[config.mk]
export PLATFORM = asap7
export DESIGN_NAME = mem_wb_stage
export DESIGN_NICKNAME = d
export VERILOG_FILES = /design/src/rtl/mem_wb_stage_pkg.sv /design/src/rtl/mem_wb_stage_load_extend.sv /design/src/rtl/mem_wb_stage.sv
export SDC_FILE = /design/constraint.sdc
export NUM_CORES = 1
export LEC_CHECK = 0
export ABC_AREA = 1
export BUFFER_PORTS_ARGS = -buffer_cell BUFx2_ASAP7_75t_R
export CORE_MARGIN = 1
export CORE_UTILIZATION = 25
export CORNER = BC
export DETAILED_ROUTE_END_ITERATION = 16
export MAX_ROUTING_LAYER = M5
export PLACE_DENSITY_LB_ADDON = 0.12
export SLEW_MARGIN = 20
export SYNTH_ARGS = -nofsm -noshare
export SYNTH_HDL_FRONTEND = slang
export SYNTH_HIERARCHICAL = 1
export SYNTH_MINIMUM_KEEP_SIZE = 0
export SYNTH_SLANG_ARGS = --single-unit
[constraint.sdc]
# times in ps, capacitances in fF
create_clock -name CLK -period 270 [get_ports CLK]
set_input_delay 0 -clock CLK [delete_from_list [all_inputs] [get_ports CLK]]
set_output_delay 0 -clock CLK [all_outputs]
set_load 0.5 [all_outputs]
[src/rtl/mem_wb_stage_pkg.sv]
// ---------------------------------------------------------------------------
// mem_wb_stage_pkg
//   Shared definitions for the memory-access / write-back stage:
//   funct3 load/store size codes, the stage FSM encoding, and small helpers
//   for legality, alignment, byte-enable and store-lane generation.
// ---------------------------------------------------------------------------
package mem_wb_stage_pkg;

   // funct3 codes for loads and stores (stores use only B/H/W)
   localparam logic [2:0] F3_B  = 3'b000;
   localparam logic [2:0] F3_H  = 3'b001;
   localparam logic [2:0] F3_W  = 3'b010;
   localparam logic [2:0] F3_BU = 3'b100;
   localparam logic [2:0] F3_HU = 3'b101;

   typedef enum logic {
      IDLE   = 1'b0,
      ACCESS = 1'b1
   } state_e;

   function automatic logic load_f3_ok(input logic [2:0] f3);
      return (f3 == F3_B) || (f3 == F3_H) || (f3 == F3_W) ||
             (f3 == F3_BU) || (f3 == F3_HU);
   endfunction

   function automatic logic store_f3_ok(input logic [2:0] f3);
      return (f3 == F3_B) || (f3 == F3_H) || (f3 == F3_W);
   endfunction

   // funct3[1:0] encodes the access size: 00 byte, 01 half, 10 word.
   function automatic logic aligned(input logic [1:0] size, input logic [1:0] a);
      logic ok;
      case (size)
         2'b00:   ok = 1'b1;
         2'b01:   ok = (a[0] == 1'b0);
         2'b10:   ok = (a == 2'b00);
         default: ok = 1'b0;
      endcase
      return ok;
   endfunction

   function automatic logic [3:0] size_be(input logic [1:0] size, input logic [1:0] a);
      logic [3:0] be;
      case (size)
         2'b00:   be = 4'b0001 << a;
         2'b01:   be = 4'b0011 << a;
         default: be = 4'b1111;
      endcase
      return be;
   endfunction

   // Store data is replicated across lanes so the byte enables alone pick
   // the destination bytes.
   function automatic logic [31:0] store_lanes(input logic [1:0] size, input logic [31:0] d);
      logic [31:0] w;
      case (size)
         2'b00:   w = {4{d[7:0]}};
         2'b01:   w = {2{d[15:0]}};
         default: w = d;
      endcase
      return w;
   endfunction

endpackage

[src/rtl/mem_wb_stage_load_extend.sv]
// ---------------------------------------------------------------------------
// mem_wb_stage_load_extend
//   Combinational load-data alignment: selects the byte/halfword at
//   addr_lo within the returned word and sign- or zero-extends it.
//   funct3  : load size/sign code
//   addr_lo : low two address bits of the access
//   rdata   : word returned by data memory
//   ext     : 32-bit value to write back
// ---------------------------------------------------------------------------
module mem_wb_stage_load_extend
   import mem_wb_stage_pkg::*;
(
   input  logic [2:0]  funct3,
   input  logic [1:0]  addr_lo,
   input  logic [31:0] rdata,
   output logic [31:0] ext
);

   logic [31:0] shifted;

   always_comb begin
      // Bring the addressed byte/half down to bit 0 first.
      shifted = rdata >> {addr_lo, 3'b000};
      ext     = rdata;
      case (funct3)
         F3_B:    ext = {{24{shifted[7]}}, shifted[7:0]};
         F3_H:    ext = {{16{shifted[15]}}, shifted[15:0]};
         F3_BU:   ext = {24'h0, shifted[7:0]};
         F3_HU:   ext = {16'h0, shifted[15:0]};
         default: ext = rdata;
      endcase
   end

endmodule

[src/rtl/mem_wb_stage.sv]
// ---------------------------------------------------------------------------
// mem_wb_stage
//   Memory-access and write-back stage. ALU results are written back one
//   cycle after acceptance; loads/stores run a req/ack transaction with a
//   timeout, and upstream is stalled (in_ready low) while it is in flight.
//
// Handshakes:
//   in_valid/in_ready : a transfer happens on a rising edge where both are 1;
//                       in_ready is 1 exactly when the FSM is IDLE.
//   dmem_req/dmem_ack : dmem_req is held with stable addr/be/wdata/we until a
//                       rising edge samples dmem_ack=1 (or the timeout
//                       expires); ack outside a request is ignored.
//   RegWrite, err     : single-cycle strobes.
//
// Ports:
//   CLK, RSTB              clock, async active-low reset
//   in_valid, in_ready     upstream handshake
//   Dmem1ALUOUT, DmemREB, DmemWEB, funct3, ALUOUT, rs2val, rd, InRegWrite
//                          EX result and control
//   dmem_req/we/addr/be/wdata, dmem_ack, dmem_rdata
//                          data-memory port
//   RegWrite, wb_rd, regfile_indata
//                          register-file write port
//   err                    misalign / illegal funct3 / timeout pulse
//   dbg_state              current FSM state
// ---------------------------------------------------------------------------
module mem_wb_stage
   import mem_wb_stage_pkg::*;
#(
   parameter int TIMEOUT_CYCLES = 64,
   parameter int CNT_W          = 7
) (
   input  logic        CLK,
   input  logic        RSTB,
   input  logic        in_valid,
   output logic        in_ready,
   input  logic        Dmem1ALUOUT,
   input  logic        DmemREB,
   input  logic        DmemWEB,
   input  logic [2:0]  funct3,
   input  logic [31:0] ALUOUT,
   input  logic [31:0] rs2val,
   input  logic [4:0]  rd,
   input  logic        InRegWrite,
   output logic        dmem_req,
   output logic        dmem_we,
   output logic [31:0] dmem_addr,
   output logic [3:0]  dmem_be,
   output logic [31:0] dmem_wdata,
   input  logic        dmem_ack,
   input  logic [31:0] dmem_rdata,
   output logic        RegWrite,
   output logic [4:0]  wb_rd,
   output logic [31:0] regfile_indata,
   output logic        err,
   output state_e      dbg_state
);

   state_e      state_q, state_d;
   logic [CNT_W-1:0] cnt_q, cnt_d;

   logic        dmem_req_q, dmem_req_d;
   logic        dmem_we_q, dmem_we_d;
   logic [31:0] dmem_addr_q, dmem_addr_d;
   logic [3:0]  dmem_be_q, dmem_be_d;
   logic [31:0] dmem_wdata_q, dmem_wdata_d;
   logic        regwrite_q, regwrite_d;
   logic [4:0]  wb_rd_q, wb_rd_d;
   logic [31:0] indata_q, indata_d;
   logic        err_q, err_d;

   // Context of the outstanding access, needed to finish the write-back.
   logic [2:0]  f3_q, f3_d;
   logic [4:0]  rd_q, rd_d;
   logic        inregwrite_q, inregwrite_d;
   logic        from_mem_q, from_mem_d;
   logic [31:0] aluout_q, aluout_d;

   logic        is_mem;
   logic        is_store;
   logic        op_legal;
   logic        accept;
   logic        timeout;
   logic [31:0] load_ext;

   assign is_mem   = !DmemREB || !DmemWEB;
   assign is_store = !DmemWEB;          // store wins when both are low
   assign op_legal = (is_store ? store_f3_ok(funct3) : load_f3_ok(funct3)) &&
                     aligned(funct3[1:0], ALUOUT[1:0]);
   assign accept   = (state_q == IDLE) && in_valid;
   // Counter holds the number of ack-less cycles already spent; this cycle
   // would be the TIMEOUT_CYCLES-th.
   assign timeout  = (cnt_q == CNT_W'(TIMEOUT_CYCLES - 1));

   mem_wb_stage_load_extend u_load_extend (
      .funct3  (f3_q),
      .addr_lo (aluout_q[1:0]),
      .rdata   (dmem_rdata),
      .ext     (load_ext)
   );

   // ---------------- state register ----------------
   always_ff @(posedge CLK or negedge RSTB) begin
      if (!RSTB) begin
         state_q      <= IDLE;
         cnt_q        <= '0;
         dmem_req_q   <= 1'b0;
         dmem_we_q    <= 1'b0;
         dmem_addr_q  <= '0;
         dmem_be_q    <= '0;
         dmem_wdata_q <= '0;
         regwrite_q   <= 1'b0;
         wb_rd_q      <= '0;
         indata_q     <= '0;
         err_q        <= 1'b0;
         f3_q         <= '0;
         rd_q         <= '0;
         inregwrite_q <= 1'b0;
         from_mem_q   <= 1'b0;
         aluout_q     <= '0;
      end else begin
         state_q      <= state_d;
         cnt_q        <= cnt_d;
         dmem_req_q   <= dmem_req_d;
         dmem_we_q    <= dmem_we_d;
         dmem_addr_q  <= dmem_addr_d;
         dmem_be_q    <= dmem_be_d;
         dmem_wdata_q <= dmem_wdata_d;
         regwrite_q   <= regwrite_d;
         wb_rd_q      <= wb_rd_d;
         indata_q     <= indata_d;
         err_q        <= err_d;
         f3_q         <= f3_d;
         rd_q         <= rd_d;
         inregwrite_q <= inregwrite_d;
         from_mem_q   <= from_mem_d;
         aluout_q     <= aluout_d;
      end
   end

   // ---------------- next-state logic ----------------
   always_comb begin
      state_d = state_q;
      case (state_q)
         IDLE:    if (accept && is_mem && op_legal) state_d = ACCESS;
         ACCESS:  if (dmem_ack || timeout) state_d = IDLE;
         default: state_d = IDLE;
      endcase
   end

   // ---------------- output / datapath logic ----------------
   always_comb begin
      cnt_d        = cnt_q;
      dmem_req_d   = dmem_req_q;
      dmem_we_d    = dmem_we_q;
      dmem_addr_d  = dmem_addr_q;
      dmem_be_d    = dmem_be_q;
      dmem_wdata_d = dmem_wdata_q;
      regwrite_d   = 1'b0;
      wb_rd_d      = wb_rd_q;
      indata_d     = indata_q;
      err_d        = 1'b0;
      f3_d         = f3_q;
      rd_d         = rd_q;
      inregwrite_d = inregwrite_q;
      from_mem_d   = from_mem_q;
      aluout_d     = aluout_q;

      case (state_q)
         IDLE: begin
            if (accept) begin
               if (!is_mem) begin
                  regwrite_d = InRegWrite && (rd != 5'd0);
                  wb_rd_d    = rd;
                  indata_d   = ALUOUT;
               end else if (!op_legal) begin
                  err_d = 1'b1;
               end else begin
                  cnt_d        = '0;
                  dmem_req_d   = 1'b1;
                  dmem_we_d    = is_store;
                  dmem_addr_d  = {ALUOUT[31:2], 2'b00};
                  dmem_be_d    = size_be(funct3[1:0], ALUOUT[1:0]);
                  dmem_wdata_d = store_lanes(funct3[1:0], rs2val);
                  f3_d         = funct3;
                  rd_d         = rd;
                  inregwrite_d = InRegWrite;
                  from_mem_d   = Dmem1ALUOUT;
                  aluout_d     = ALUOUT;
               end
            end
         end
         ACCESS: begin
            if (dmem_ack) begin
               cnt_d      = '0;
               dmem_req_d = 1'b0;
               dmem_we_d  = 1'b0;
               if (!dmem_we_q) begin
                  regwrite_d = inregwrite_q && (rd_q != 5'd0);
                  wb_rd_d    = rd_q;
                  indata_d   = from_mem_q ? load_ext : aluout_q;
               end
            end else if (timeout) begin
               cnt_d      = '0;
               dmem_req_d = 1'b0;
               dmem_we_d  = 1'b0;
               err_d      = 1'b1;
            end else begin
               cnt_d = cnt_q + 1'b1;
            end
         end
         default: ;
      endcase
   end

   assign in_ready       = (state_q == IDLE);
   assign dmem_req       = dmem_req_q;
   assign dmem_we        = dmem_we_q;
   assign dmem_addr      = dmem_addr_q;
   assign dmem_be        = dmem_be_q;
   assign dmem_wdata     = dmem_wdata_q;
   assign RegWrite       = regwrite_q;
   assign wb_rd          = wb_rd_q;
   assign regfile_indata = indata_q;
   assign err            = err_q;
   assign dbg_state      = state_q;

endmodule

# ---- After elaboration in Yosys (flattened, before gate mapping)
# Index checks and enable logic that the tools add are counted.
dict set report totals {
  reg_bits 157
  latch_bits 0
  mem_bits_rw 0
  romBits 0
  wordCells 109
  n_memories 0
}
dict set report op_classes {
  addsub 1
  multipliers 0
  n_div 0
  order_cmp 0
  n_eq_ne 17
  shifts 3
  mux 46
  n_bitwise 2
  reduce_logical 24
}
# cell count
set op_table {}
lappend op_table {{2-to-1 mux 32 bit} 5}
lappend op_table {{case mux 32 bit (2 select lines)} 2}
lappend op_table {{case mux 32 bit (4 select lines)} 1}
lappend op_table {{2-to-1 mux 7 bit} 5}
lappend op_table {{right shift 32 x 5 -> 16 bit} 1}
lappend op_table {{2-to-1 mux 1 bit} 20}
lappend op_table {{2-to-1 mux 5 bit} 4}
lappend op_table {{case mux 7 bit (2 select lines)} 1}
lappend op_table {{== test 3 bit (second input constant)} 4}
lappend op_table {{AND reduction 4 bit} 3}
lappend op_table {{case mux 1 bit (2 select lines)} 5}
lappend op_table {{case mux 5 bit (2 select lines)} 1}
lappend op_table {{nonzero test 5 bit} 2}
lappend op_table {{case mux 4 bit (2 select lines)} 1}
lappend op_table {{adder 7 x 1 -> 7 bit (second input constant)} 1}
lappend op_table {{== test 7 x 6 -> 1 bit (second input constant)} 1}
lappend op_table {{== test 3 x 1 -> 1 bit (second input constant)} 2}
lappend op_table {{logical AND 1 bit} 6}
lappend op_table {{logical NOT 3 bit} 2}
lappend op_table {{logical OR 1 bit} 6}
lappend op_table {{!= test 2 x 1 -> 1 bit (second input constant)} 3}
lappend op_table {{!= test 2 bit (second input constant)} 3}
lappend op_table {{logical NOT 2 bit} 2}
lappend op_table {{<< shifter 1 x 2 -> 4 bit (first input constant)} 1}
lappend op_table {{other kinds (9)} 11}

# ---- Logic depth before layout (Yosys ltp)
# Gate-level depths: netlist of run 1.
dict set report depth {
  depth_word 11
  depth_mapped 13
}

# ---- Hierarchy
# The synthesis of run 1 kept the hierarchy.
# mod n_inst cells_each area_each_um2
set modules_own_cells {}
lappend modules_own_cells {mem_wb_stage 1 819 104.874}
lappend modules_own_cells {mem_wb_stage_load_extend 1 170 18.662}

# ---- Worst setup path after synthesis of run 1
# OpenSTA, ideal clock, no wires.
dict set report synth_timing {
  path_type {flip-flop to flip-flop}
  from {register aluout_q[0]}
  to {register indata_q[23], in the netlist regfile_indata[23]}
  setup_time_ps 15.3
  t_arrival_ps 224.8
  t_required_ps 254.7
  setup_slack_ps 29.9
  path_stages_with_launch 13
  n_path_buf 2
  period_less_slack_ps 240.1
  path_cell_list {DFFASRHQNx1 -> INVx1 -> BUFx6f -> OR2x2 -> NAND2x1 -> AOI21x1 -> INVx4 -> BUFx12f -> NAND3x2 -> NOR2x1 -> AO21x1 -> AO21x1 -> OAI21x1}
}
dict set report synth_via {
  elab_chain_len 6
}
# item line_no
set synth_rtl {}
lappend synth_rtl {{from (decl)} mem_wb_stage.sv:77} ;# logic [31:0] aluout_q, aluout_d;
lappend synth_rtl {{from (signal assigned)} mem_wb_stage.sv:137} ;# aluout_q <= aluout_d;
lappend synth_rtl {{right shift 32 x 5 -> 16 bit} mem_wb_stage_load_extend.sv:23} ;# shifted = rdata >> {addr_lo, 3'b000};
lappend synth_rtl {{case mux 32 bit (4 select lines)} mem_wb_stage_load_extend.sv:25} ;# case (funct3)
lappend synth_rtl {{via load_ext[23]} mem_wb_stage.sv:84} ;# logic [31:0] load_ext;
lappend synth_rtl {{2-to-1 mux 32 bit} mem_wb_stage.sv:201} ;# indata_d = from_mem_q ? load_ext : aluout_q;
lappend synth_rtl {{2-to-1 mux 32 bit} mem_wb_stage.sv:198} ;# if (!dmem_we_q) begin
lappend synth_rtl {{2-to-1 mux 32 bit} mem_wb_stage.sv:194} ;# if (dmem_ack) begin
lappend synth_rtl {{case mux 32 bit (2 select lines)} mem_wb_stage.sv:169} ;# case (state_q)
lappend synth_rtl {{to (signal assigned)} mem_wb_stage.sv:131} ;# indata_q <= indata_d;
lappend synth_rtl {{to (decl)} mem_wb_stage.sv:69} ;# logic [31:0] indata_q, indata_d;
# The timed path passes the listed nets, and every way through them passes these cells. The select of a mux whose other input is x is not followed.
# A chain may end at the register's enable or synchronous reset.

# ---- Worst setup path in the final report of run 1
dict set report layout_timing {
  from {register aluout_q[0]}
  to {register indata_q[22], in the netlist regfile_indata[22]}
}
# Same word-level chain as after synthesis.

==> flow_metrics.py, run 1 <==
metrics = {
    "drt": {
        "dr_total_vias": 10700,
        "initialDrtViolationCount": 186,
        "viasPerCell": 5.81,
        "drt-total-wl_um": 3640,
        "wl_per_instance_um": 1.97,
        "ant_nets": 0,
        "detail_route.first_pass.iterations": 3,
        "drt_drc_violations_left": 0,
    },
    "setup_path": {
        "crit_buf_inv": 5,
        "timing.critical_path.cells": "INVx2 -> INVx1 -> AOI21x1 -> NAND2x1 -> AOI21x1 -> INVx5 -> BUFx6f -> NAND3x1 -> NOR2x1 -> AO21x1 -> AO21x1 -> OAI21x1 -> BUFx2",
        "max_stage_delay_ps": 49,
        "worst_path_max_delay_cell": "DFFASRHQNx1_ASAP7_75t_R",
        "regToRegSetupSlack_ps": 9,
        "critical_path_required_ps": 315,
        "critPathArrivalTime_ps": 306,
        "crit_path_max_fanout": 8,
        "crit_family": "compound AO/OA/AOI/OAI gates",
        "critPathKind": "reg2reg",
        "critPathLaunchType": "flop",
        "critPathCaptureType": "flop",
    },
    "cells_and_area": {
        "antenna_cells": 0,
        "layoutNonFillerInstCount": 1845,
        "multi_input_area_um2": 60.8,
        "layout.core_utilization": 0.367,
        "sequential_cell_area_um2": 48.1,
        "syn2layout_area_growth_pct": 46.0,
        "mostFrequentLayoutCell": "BUFx2_ASAP7_75t_R",
        "most_frequent_cells_in_the_layout": "603 x BUFx2_ASAP7_75t_R, 153 x AO21x1_ASAP7_75t_R, 152 x NOR2x1_ASAP7_75t_R",
        "drive_above_1_share": 0.438,
        "fillCellCount": 2602,
        "nets": 1781,
    },
    "synthesis": {
        "synth_cells": 989,
        "postSynthAreaPerCell_um2": 0.125,
        "ys_seq_elements": 127,
        "synth.cell_area_um2": 124,
        "yosys.area.top_type_share": 0.390,
        "synth.largest_area_cell": "DFFASRHQNx1_ASAP7_75t_R",
        "yosys_warnings": 33,
        "synthDistinctLibCells": 30,
        "ys_seq_area_frac": 0.390,
        "ys_top_cells_by_area": "DFFASRHQNx1_ASAP7_75t_R 39%, AO21x1_ASAP7_75t_R 11%, NOR2x1_ASAP7_75t_R 11%",
    },
    "global_routing": {
        "grt_start_max_net_pins": 101,
        "total_routing_usage_reported_by_global_routing": 0.0992,
        "grt_pass1_wl_um": 5440,
        "grt_pass1_vias": 10000,
        "grt.overflow.total": 0,
    },
    "power": {
        "power_per_cell_area_nw_per_um2": 21500,
        "cellLeakagePower_uw": 0.0922,
        "vdd_drop_max_mv": 5.75,
    },
    "sta": {
        "worst_slack_ps": 8.71,
        "final-setup-viol-count": 0,
        "timing_hold_violations_final": 0,
        "slew_violations": 0,
        "maximum_operating_frequency_mhz": 3830,
        "slew-limit-headroom": 0.433,
        "layout_worst_path_cycle_share": 0.968,
        "finClkSkew_ps": 4.89,
        "tightest_slew_ps": 181,
        "totalNegativeSetupSlack_ps": 0,
        "rsz0062_at_grt": "no",
        "final.min_clock_period_ps": 261,
    },
    "clock_tree": {
        "root_buffer": "BUFx8_ASAP7_75t_R",
        "clock_path_buffers": 2,
        "clock_sink_count": 127,
        "cts.clk_slew.worst_paths_ps": 9,
        "cts_buffers": 17,
        "clk_latency_ps": 61,
        "cts.htree.levels": 4,
        "cts_tree": "built",
    },
    "place": {
        "port_buffers": 220,
        "place.gp.congestion": 0.586,
        "place_inst": 1425,
        "post-dp-hpwl_um": 2520,
        "worst_setup_slack_after_placement_ps": -3.53,
    },
    "floorplan": {
        "vertical_die_dimension_um": 24.2,
        "core.rowCount": 82,
        "placeableCoreArea_um2": 491,
        "floorplan.die_area_um2": 587,
        "initial_cell_density_of_the_core": 0.251,
        "ports": 223,
        "die_w_um": 24.2,
    },
    "status": {
        "result_of_the_run": "finished, final reports clean",
    },
    "flow_run": {
        "timing.max_cap.violations": 0,
    },
    "worst_hold_path": {
        "timing.hold.worst.class": "in2reg",
    },
}
## flip-flops by register name (all words and copies together), names as in the netlist
signal	count
inregwrite_q	1
aluout_q	32
dbg_state	1
cnt_q	7
from_mem_q	1
dmem_we	1
err	1
regfile_indata	32
dmem_req	1
f3_q	3
RegWrite	1
wb_rd	5
dmem_wdata	32
dmem_be	4
rd_q	5
## cell usage after synthesis (all sizes together)
cell type and number:
AND4 2, TIELO 1, INV 147, AOI21 24
NOR2 155, AND3 16, OR2 2, XOR2 3
AOI22 8, BUF 95, OR5 1, OAI22 1
OR3 3, AO21 153, NAND2 116, OAI21 64
DFFASRHQN 127, AND2 12, TIEHI 1, NAND3 17
OA21 41
## routing by layer
layer  part of all wire  vias up  wire length, um  GRT usage
M1                    -     4299                -          -
M2                 0.42     5893             1530      0.170
M3                 0.48      406             1750      0.147
M4                0.065      123              235     0.0319
M5                0.036        0              130     0.0246
M6                    0        0                0          -
M7                    0        -                0          -
## metrics by stage
step / hold WS [ps] / total power [uW] / cell area [um2]
final: 2.00 / 3870 / 180
after global routing: -0.226 / 4040 / 180
after detailed placement: 15.7 / 2570 / 144
after CTS: -35.8 / 3870 / 174
after floorplan: -16.9 / 2230 / 129
after global placement: 15.5 / 2570 / 144
## cells by family after synthesis
kind of cell / Yosys count / share of synthesized area
and+or+nand+nor: 324 / 0.252
AOI/OAI and AO/OA: 291 / 0.236
buffers and inverters: 242 / 0.118
DFF: 127 / 0.390
xor gates and xnor gates: 3 / 0.00389
other: 2 / 0.000708
## worst paths after layout
path                           startpoint            endpoint  cells after the start
setup / recovery              aluout_q[0]  regfile_indata[22]                     13
hold / removal             dmem_rdata[28]  regfile_indata[28]                      7
setup reg to reg              aluout_q[0]  regfile_indata[22]                     13
hold reg to reg                dmem_be[0]          dmem_be[0]                      1
max in group asynchronous            RSTB            RegWrite                      7
min in group asynchronous            RSTB   regfile_indata[5]                      6
## power breakdown
part           internal (uW)  total (uW)  switching (uW)
logic                    891        1730             835
registers                918        1070             149
clock network            729        1080             349
total                   2540        3870            1330
## what timing repair did
| action | CTS | global route |
|---|---|---|
| cloned | 0 | 0 |
| endpoints found under the setup margin | 13 | 17 |
| setup buffers | 5 | 3 |
| hold buffers | 294 | 87 |
| endpoints found under the hold margin | 254 | 62 |
## layout make-up
| cell class | instances | share of cell area |
|---|---|---|
| Clock inverter | 3 | 0.00121 |
| Timing Repair Buffer | 629 | 0.262 |
| Sequential cell | 127 | 0.267 |
| Clock buffer | 28 | 0.0388 |
| Inverter | 147 | 0.0366 |
| Tap cell | 164 | 0.0265 |
| Tie cell | 129 | 0.0313 |
| Multi-Input combinational cell | 618 | 0.337 |
## worst min-delay path: cells and delay by family
kind,cells,cell delay [ps]
AO/OA/AOI/OAI,3,31
buffers and inverters,1,14
AND/OR/NAND/NOR,3,27
No activity file was read; power rests on OpenSTA's default activity.
==> run 2: changes to the inputs <==
Settings changed: CORE_MARGIN 1 to 1.5.
==> flow_metrics.py, run 2 (synthesized netlist as in run 1, its figures left out) <==
metrics = {
    "status": {
        "result_of_the_run": "finished, final reports clean",
    },
    "clock_tree": {
        "cts_tree": "built",
        "cts_buffers": 17,
        "clk_latency_ps": 66,
        "cts.htree.levels": 4,
        "cts.clk_slew.worst_paths_ps": 9,
        "clock_sink_count": 127,
        "clock_path_buffers": 2,
        "root_buffer": "BUFx8_ASAP7_75t_R",
    },
    "cells_and_area": {
        "antenna_cells": 0,
        "nets": 1821,
        "syn2layout_area_growth_pct": 48.5,
        "drive_above_1_share": 0.450,
        "most_frequent_cells_in_the_layout": "628 x BUFx2_ASAP7_75t_R, 153 x AO21x1_ASAP7_75t_R, 152 x NOR2x1_ASAP7_75t_R",
        "mostFrequentLayoutCell": "BUFx2_ASAP7_75t_R",
        "fillCellCount": 2574,
    },
    "sta": {
        "maximum_operating_frequency_mhz": 3830,
        "final.min_clock_period_ps": 261,
        "totalNegativeSetupSlack_ps": 0,
        "final-setup-viol-count": 0,
        "finClkSkew_ps": 11.5,
        "tightest_slew_ps": 172,
        "worst_slack_ps": 9.24,
        "timing_hold_violations_final": 0,
        "slew-limit-headroom": 0.462,
        "layout_worst_path_cycle_share": 0.966,
        "slew_violations": 0,
        "hold_slack_ps": 0.504,
    },
    "power": {
        "vdd_drop_max_mv": 5.48,
        "cellLeakagePower_uw": 0.0948,
        "power_per_cell_area_nw_per_um2": 21400,
    },
    "setup_path": {
        "crit_path_max_fanout": 6,
        "critPathArrivalTime_ps": 304,
        "critical_path_required_ps": 313,
        "critPathCaptureType": "flop",
        "critPathLaunchType": "flop",
        "critPathKind": "reg2reg",
    },
    "global_routing": {
        "grt.overflow.total": 0,
        "grt_start_max_net_pins": 66,
        "grt_pass1_vias": 10000,
        "grt_pass1_wl_um": 5520,
        "total_routing_usage_reported_by_global_routing": 0.0920,
    },
    "flow_run": {
        "timing.max_cap.violations": 0,
    },
    "drt": {
        "drt_drc_violations_left": 0,
        "detail_route.first_pass.iterations": 4,
        "ant_nets": 0,
        "viasPerCell": 5.74,
        "wl_per_instance_um": 1.99,
        "dr_total_vias": 10800,
        "initialDrtViolationCount": 177,
        "drt-total-wl_um": 3750,
    },
    "floorplan": {
        "floorplan.die_area_um2": 637,
        "core.rowCount": 81,
        "initial_cell_density_of_the_core": 0.255,
        "ports": 223,
        "placeableCoreArea_um2": 485,
        "die_w_um": 25.2,
        "vertical_die_dimension_um": 25.2,
    },
    "place": {
        "place.gp.congestion": 0.600,
        "worst_setup_slack_after_placement_ps": -0.564,
        "port_buffers": 220,
        "post-dp-hpwl_um": 2680,
    },
    "worst_hold_path": {
        "timing.hold.worst.class": "in2reg",
    },
}
run 2: where the power goes:
group          switching [uW]  leakage (uW)  internal (uW)
Combinational             846        0.0731            922
Sequential                152        0.0146            918
Clock                     344       0.00708            746
run 2: metrics by stage:
stage / utilization / instances / total power [uW] / area [um2]
floorplan: - / 1116 / 2230 / 129
global placement: 0.299 / 1435 / 2590 / 145
detailed placement: 0.299 / 1435 / 2590 / 145
CTS: 0.360 / 1765 / 3900 / 175
global route: 0.378 / 1881 / 4100 / 183
finish: 0.378 / 1881 / 3930 / 183
run 2: final timing paths:
check | startpoint | end | slack, ps | depth (start not counted)
max in group asynchronous | RSTB | wb_rd[0] | 167 | 9
min in group asynchronous | RSTB | aluout_q[9] | 10 | 8
setup reg to reg | aluout_q[1] | regfile_indata[25] | 9 | 13
setup / recovery | aluout_q[1] | regfile_indata[25] | 9 | 13
hold reg to reg | cnt_q[2] | cnt_q[2] | 41 | 1
hold / removal | dmem_rdata[28] | regfile_indata[28] | 0.5 | 7
run 2: critical path, cell delays in order (launching register included):
cell,delay (ps)
DFFASRHQNx1_ASAP7_75t_R,49
INVx2_ASAP7_75t_R,19
INVx6_ASAP7_75t_R,9
AOI21x1_ASAP7_75t_R,11
NAND2x1_ASAP7_75t_R,11
AOI21x1_ASAP7_75t_R,24
INVx5_ASAP7_75t_R,13
BUFx12f_ASAP7_75t_R,18
NAND3x2_ASAP7_75t_R,11
NOR2x1_ASAP7_75t_R,8
AO21x1_ASAP7_75t_R,16
AO21x1_ASAP7_75t_R,16
OAI21x1_ASAP7_75t_R,9
BUFx2_ASAP7_75t_R,15
run 2: routing by layer:
metal | up-vias | global-route usage | routed length, um
M1 | 4376 | - | -
M2 | 5855 | 0.158 | 1550
M3 | 442 | 0.135 | 1780
M4 | 128 | 0.0286 | 264
M5 | 0 | 0.0259 | 155
M6 | 0 | - | 0
M7 | - | - | 0
run 2: area by class of cell:
class	count	area [um2]	area share
clock buffers	26	7.01	0.0382
multi-input cells	618	60.8	0.331
inverters	147	6.60	0.0360
well taps	162	4.72	0.0258
clock inverters	3	0.219	0.00119
tie cells	129	5.64	0.0308
flip-flops and latches	127	48.1	0.262
repair buffers	669	50.3	0.274
run 2: what timing repair did:
action,CTS,global route
endpoints found under the setup margin,12,22
hold buffers,296,112
hold endpoints to repair,254,75
pin swaps,0,1
setup buffers,5,4
resized for setup,1,6
==> run 3: changes to the inputs <==
Settings changed: CORE_MARGIN 1.5 to not set, CTS_BUF_LIST set to BUFx4_ASAP7_75t_R.
Clock period 270 ps to 330 ps, I/O delays scaled along.
==> flow_metrics.py, run 3 (synthesized netlist as in run 1, its figures left out) <==
metrics = {
    "cells_and_area": {
        "antenna_cells": 0,
        "syn2layout_area_growth_pct": 45.1,
        "nets": 1829,
        "most_frequent_cells_in_the_layout": "648 x BUFx2_ASAP7_75t_R, 153 x AO21x1_ASAP7_75t_R, 152 x NOR2x1_ASAP7_75t_R",
        "mostFrequentLayoutCell": "BUFx2_ASAP7_75t_R",
        "drive_above_1_share": 0.453,
    },
    "sta": {
        "slew_violations": 0,
        "timing_hold_violations_final": 0,
        "finClkSkew_ps": 3.75,
        "layout_worst_path_cycle_share": 0.970,
        "slew-limit-headroom": 0.560,
        "final.min_clock_period_ps": 320,
        "final-setup-viol-count": 0,
        "hold_slack_ps": 5.61,
        "tightest_slew_ps": 141,
        "maximum_operating_frequency_mhz": 3120,
        "rsz0062_at_grt": "no",
        "totalNegativeSetupSlack_ps": 0,
    },
    "clock_tree": {
        "clock_path_buffers": 2,
        "cts_tree": "built",
        "clock_sink_count": 127,
        "cts.clk_slew.worst_paths_ps": 18,
        "cts.htree.levels": 4,
        "clk_latency_ps": 60,
        "cts_post_setup_buffers_inserted": 0,
        "cts_buffers": 17,
        "root_buffer": "BUFx4_ASAP7_75t_R",
    },
    "drt": {
        "ant_nets": 0,
        "routedLengthm2_um": 1550,
        "m3WireLength_um": 1790,
        "dr_total_vias": 10800,
        "drt-total-wl_um": 3710,
        "initialDrtViolationCount": 91,
        "drt_drc_violations_left": 0,
        "dr_wl_m4_um": 238,
        "detail_route.first_pass.iterations": 3,
        "wl_per_instance_um": 1.96,
        "viasPerCell": 5.72,
    },
    "setup_path": {
        "ff2ff_path_depth": 13,
        "timing.rr.start": "aluout_q[1]",
        "critPathCaptureType": "flop",
        "critPathKind": "reg2reg",
        "worst_path_max_delay_cell": "DFFASRHQNx1_ASAP7_75t_R",
        "regToRegSetupSlack_ps": 10,
        "timing.critical_path.cells": "INVx1 -> BUFx4f -> AOI21x1 -> NAND2x1 -> AOI21x1 -> INVx5 -> NAND3x1 -> NOR2x1 -> AO21x1 -> AO21x1 -> BUFx2 -> OAI21x1 -> BUFx2",
        "crit_buf_inv": 5,
        "max_stage_delay_ps": 49,
        "crit_family": "buffers and inverters",
        "worstReg2RegEnd": "regfile_indata[19]",
        "crit_path_max_fanout": 23,
        "critPathArrivalTime_ps": 366,
        "critical_path_required_ps": 376,
        "critPathLaunchType": "flop",
    },
    "floorplan": {
        "initial_cell_density_of_the_core": 0.251,
        "placeableCoreArea_um2": 491,
        "vertical_die_dimension_um": 24.2,
        "floorplan.die_area_um2": 587,
        "core.rowCount": 82,
        "die_w_um": 24.2,
        "ports": 223,
    },
    "power": {
        "power.total_uw": 2710,
        "power_per_cell_area_nw_per_um2": 15100,
        "cellLeakagePower_uw": 0.0888,
        "vdd_drop_max_mv": 3.57,
    },
    "place": {
        "port_buffers": 220,
        "place.gp.congestion": 0.579,
        "post-dp-hpwl_um": 2550,
    },
    "status": {
        "result_of_the_run": "finished, final reports clean",
    },
    "flow_run": {
        "timing.max_cap.violations": 0,
    },
    "global_routing": {
        "grt_pass1_wl_um": 5470,
        "total_routing_usage_reported_by_global_routing": 0.100,
        "grt_start_max_net_pins": 67,
        "grt.overflow.total": 0,
        "grt_pass1_vias": 10100,
    },
    "worst_hold_path": {
        "timing.hold.worst.class": "in2async",
    },
}
## run 3: worst min-delay path, stage by stage
cell,delay (ps)
BUFx2_ASAP7_75t_R,10
BUFx2_ASAP7_75t_R,11
BUFx2_ASAP7_75t_R,12
BUFx3_ASAP7_75t_R,11
BUFx2_ASAP7_75t_R,50
## run 3: power by group
part	switching (uW)	internal, uW
registers	124	746
clock network	240	153
logic	686	757
## run 3: how the worst max path moves through the flow
| stage | slack, ps | endpoint | start | cells after the start |
|---|---|---|---|---|
| after floorplan | 90 | regfile_indata[23] | aluout_q[0] | 12 |
| after global placement | 41 | regfile_indata[31] | aluout_q[1] | 11 |
| after detailed placement | 39 | regfile_indata[31] | aluout_q[1] | 11 |
| after CTS | 12 | regfile_indata[21] | aluout_q[1] | 13 |
| after global routing | 2 | regfile_indata[19] | aluout_q[1] | 13 |
| final | 10 | regfile_indata[19] | aluout_q[1] | 13 |
## run 3: repair_timing
| item | CTS | global route |
|---|---|---|
| hold endpoints to repair | 165 | 67 |
| gates resized for setup | 0 | 2 |
| hold buffers | 296 | 133 |
| endpoints found under the setup margin | 0 | 4 |
## run 3: cell type report
class | instances | area (um2)
fillers | 2681 | 312
multi-input cells | 618 | 60.8
repair buffers | 677 | 50.5
flip-flops and latches | 127 | 48.1
inverters | 147 | 6.58
tie cells | 129 | 5.64
well taps | 164 | 4.78
clock buffers | 19 | 1.94
clock inverters | 13 | 0.889
## run 3: per-stage QoR
stage / area, um2 / util / setup WS [ps] / instances
floorplan: 129 / - / 89.9 / 1116
global placement: 145 / 0.295 / 40.9 / 1433
detailed placement: 145 / 0.295 / 38.9 / 1433
CTS: 169 / 0.345 / 12.0 / 1761
global route: 179 / 0.365 / 2.38 / 1894
finish: 179 / 0.365 / 9.90 / 1894
## run 3: metal layers
metal | share of wire | global-route usage
M7 | 0 | -
M6 | 0 | -
M5 | 0.036 | 0.0265
M4 | 0.064 | 0.0327
M3 | 0.48 | 0.148
M2 | 0.42 | 0.171
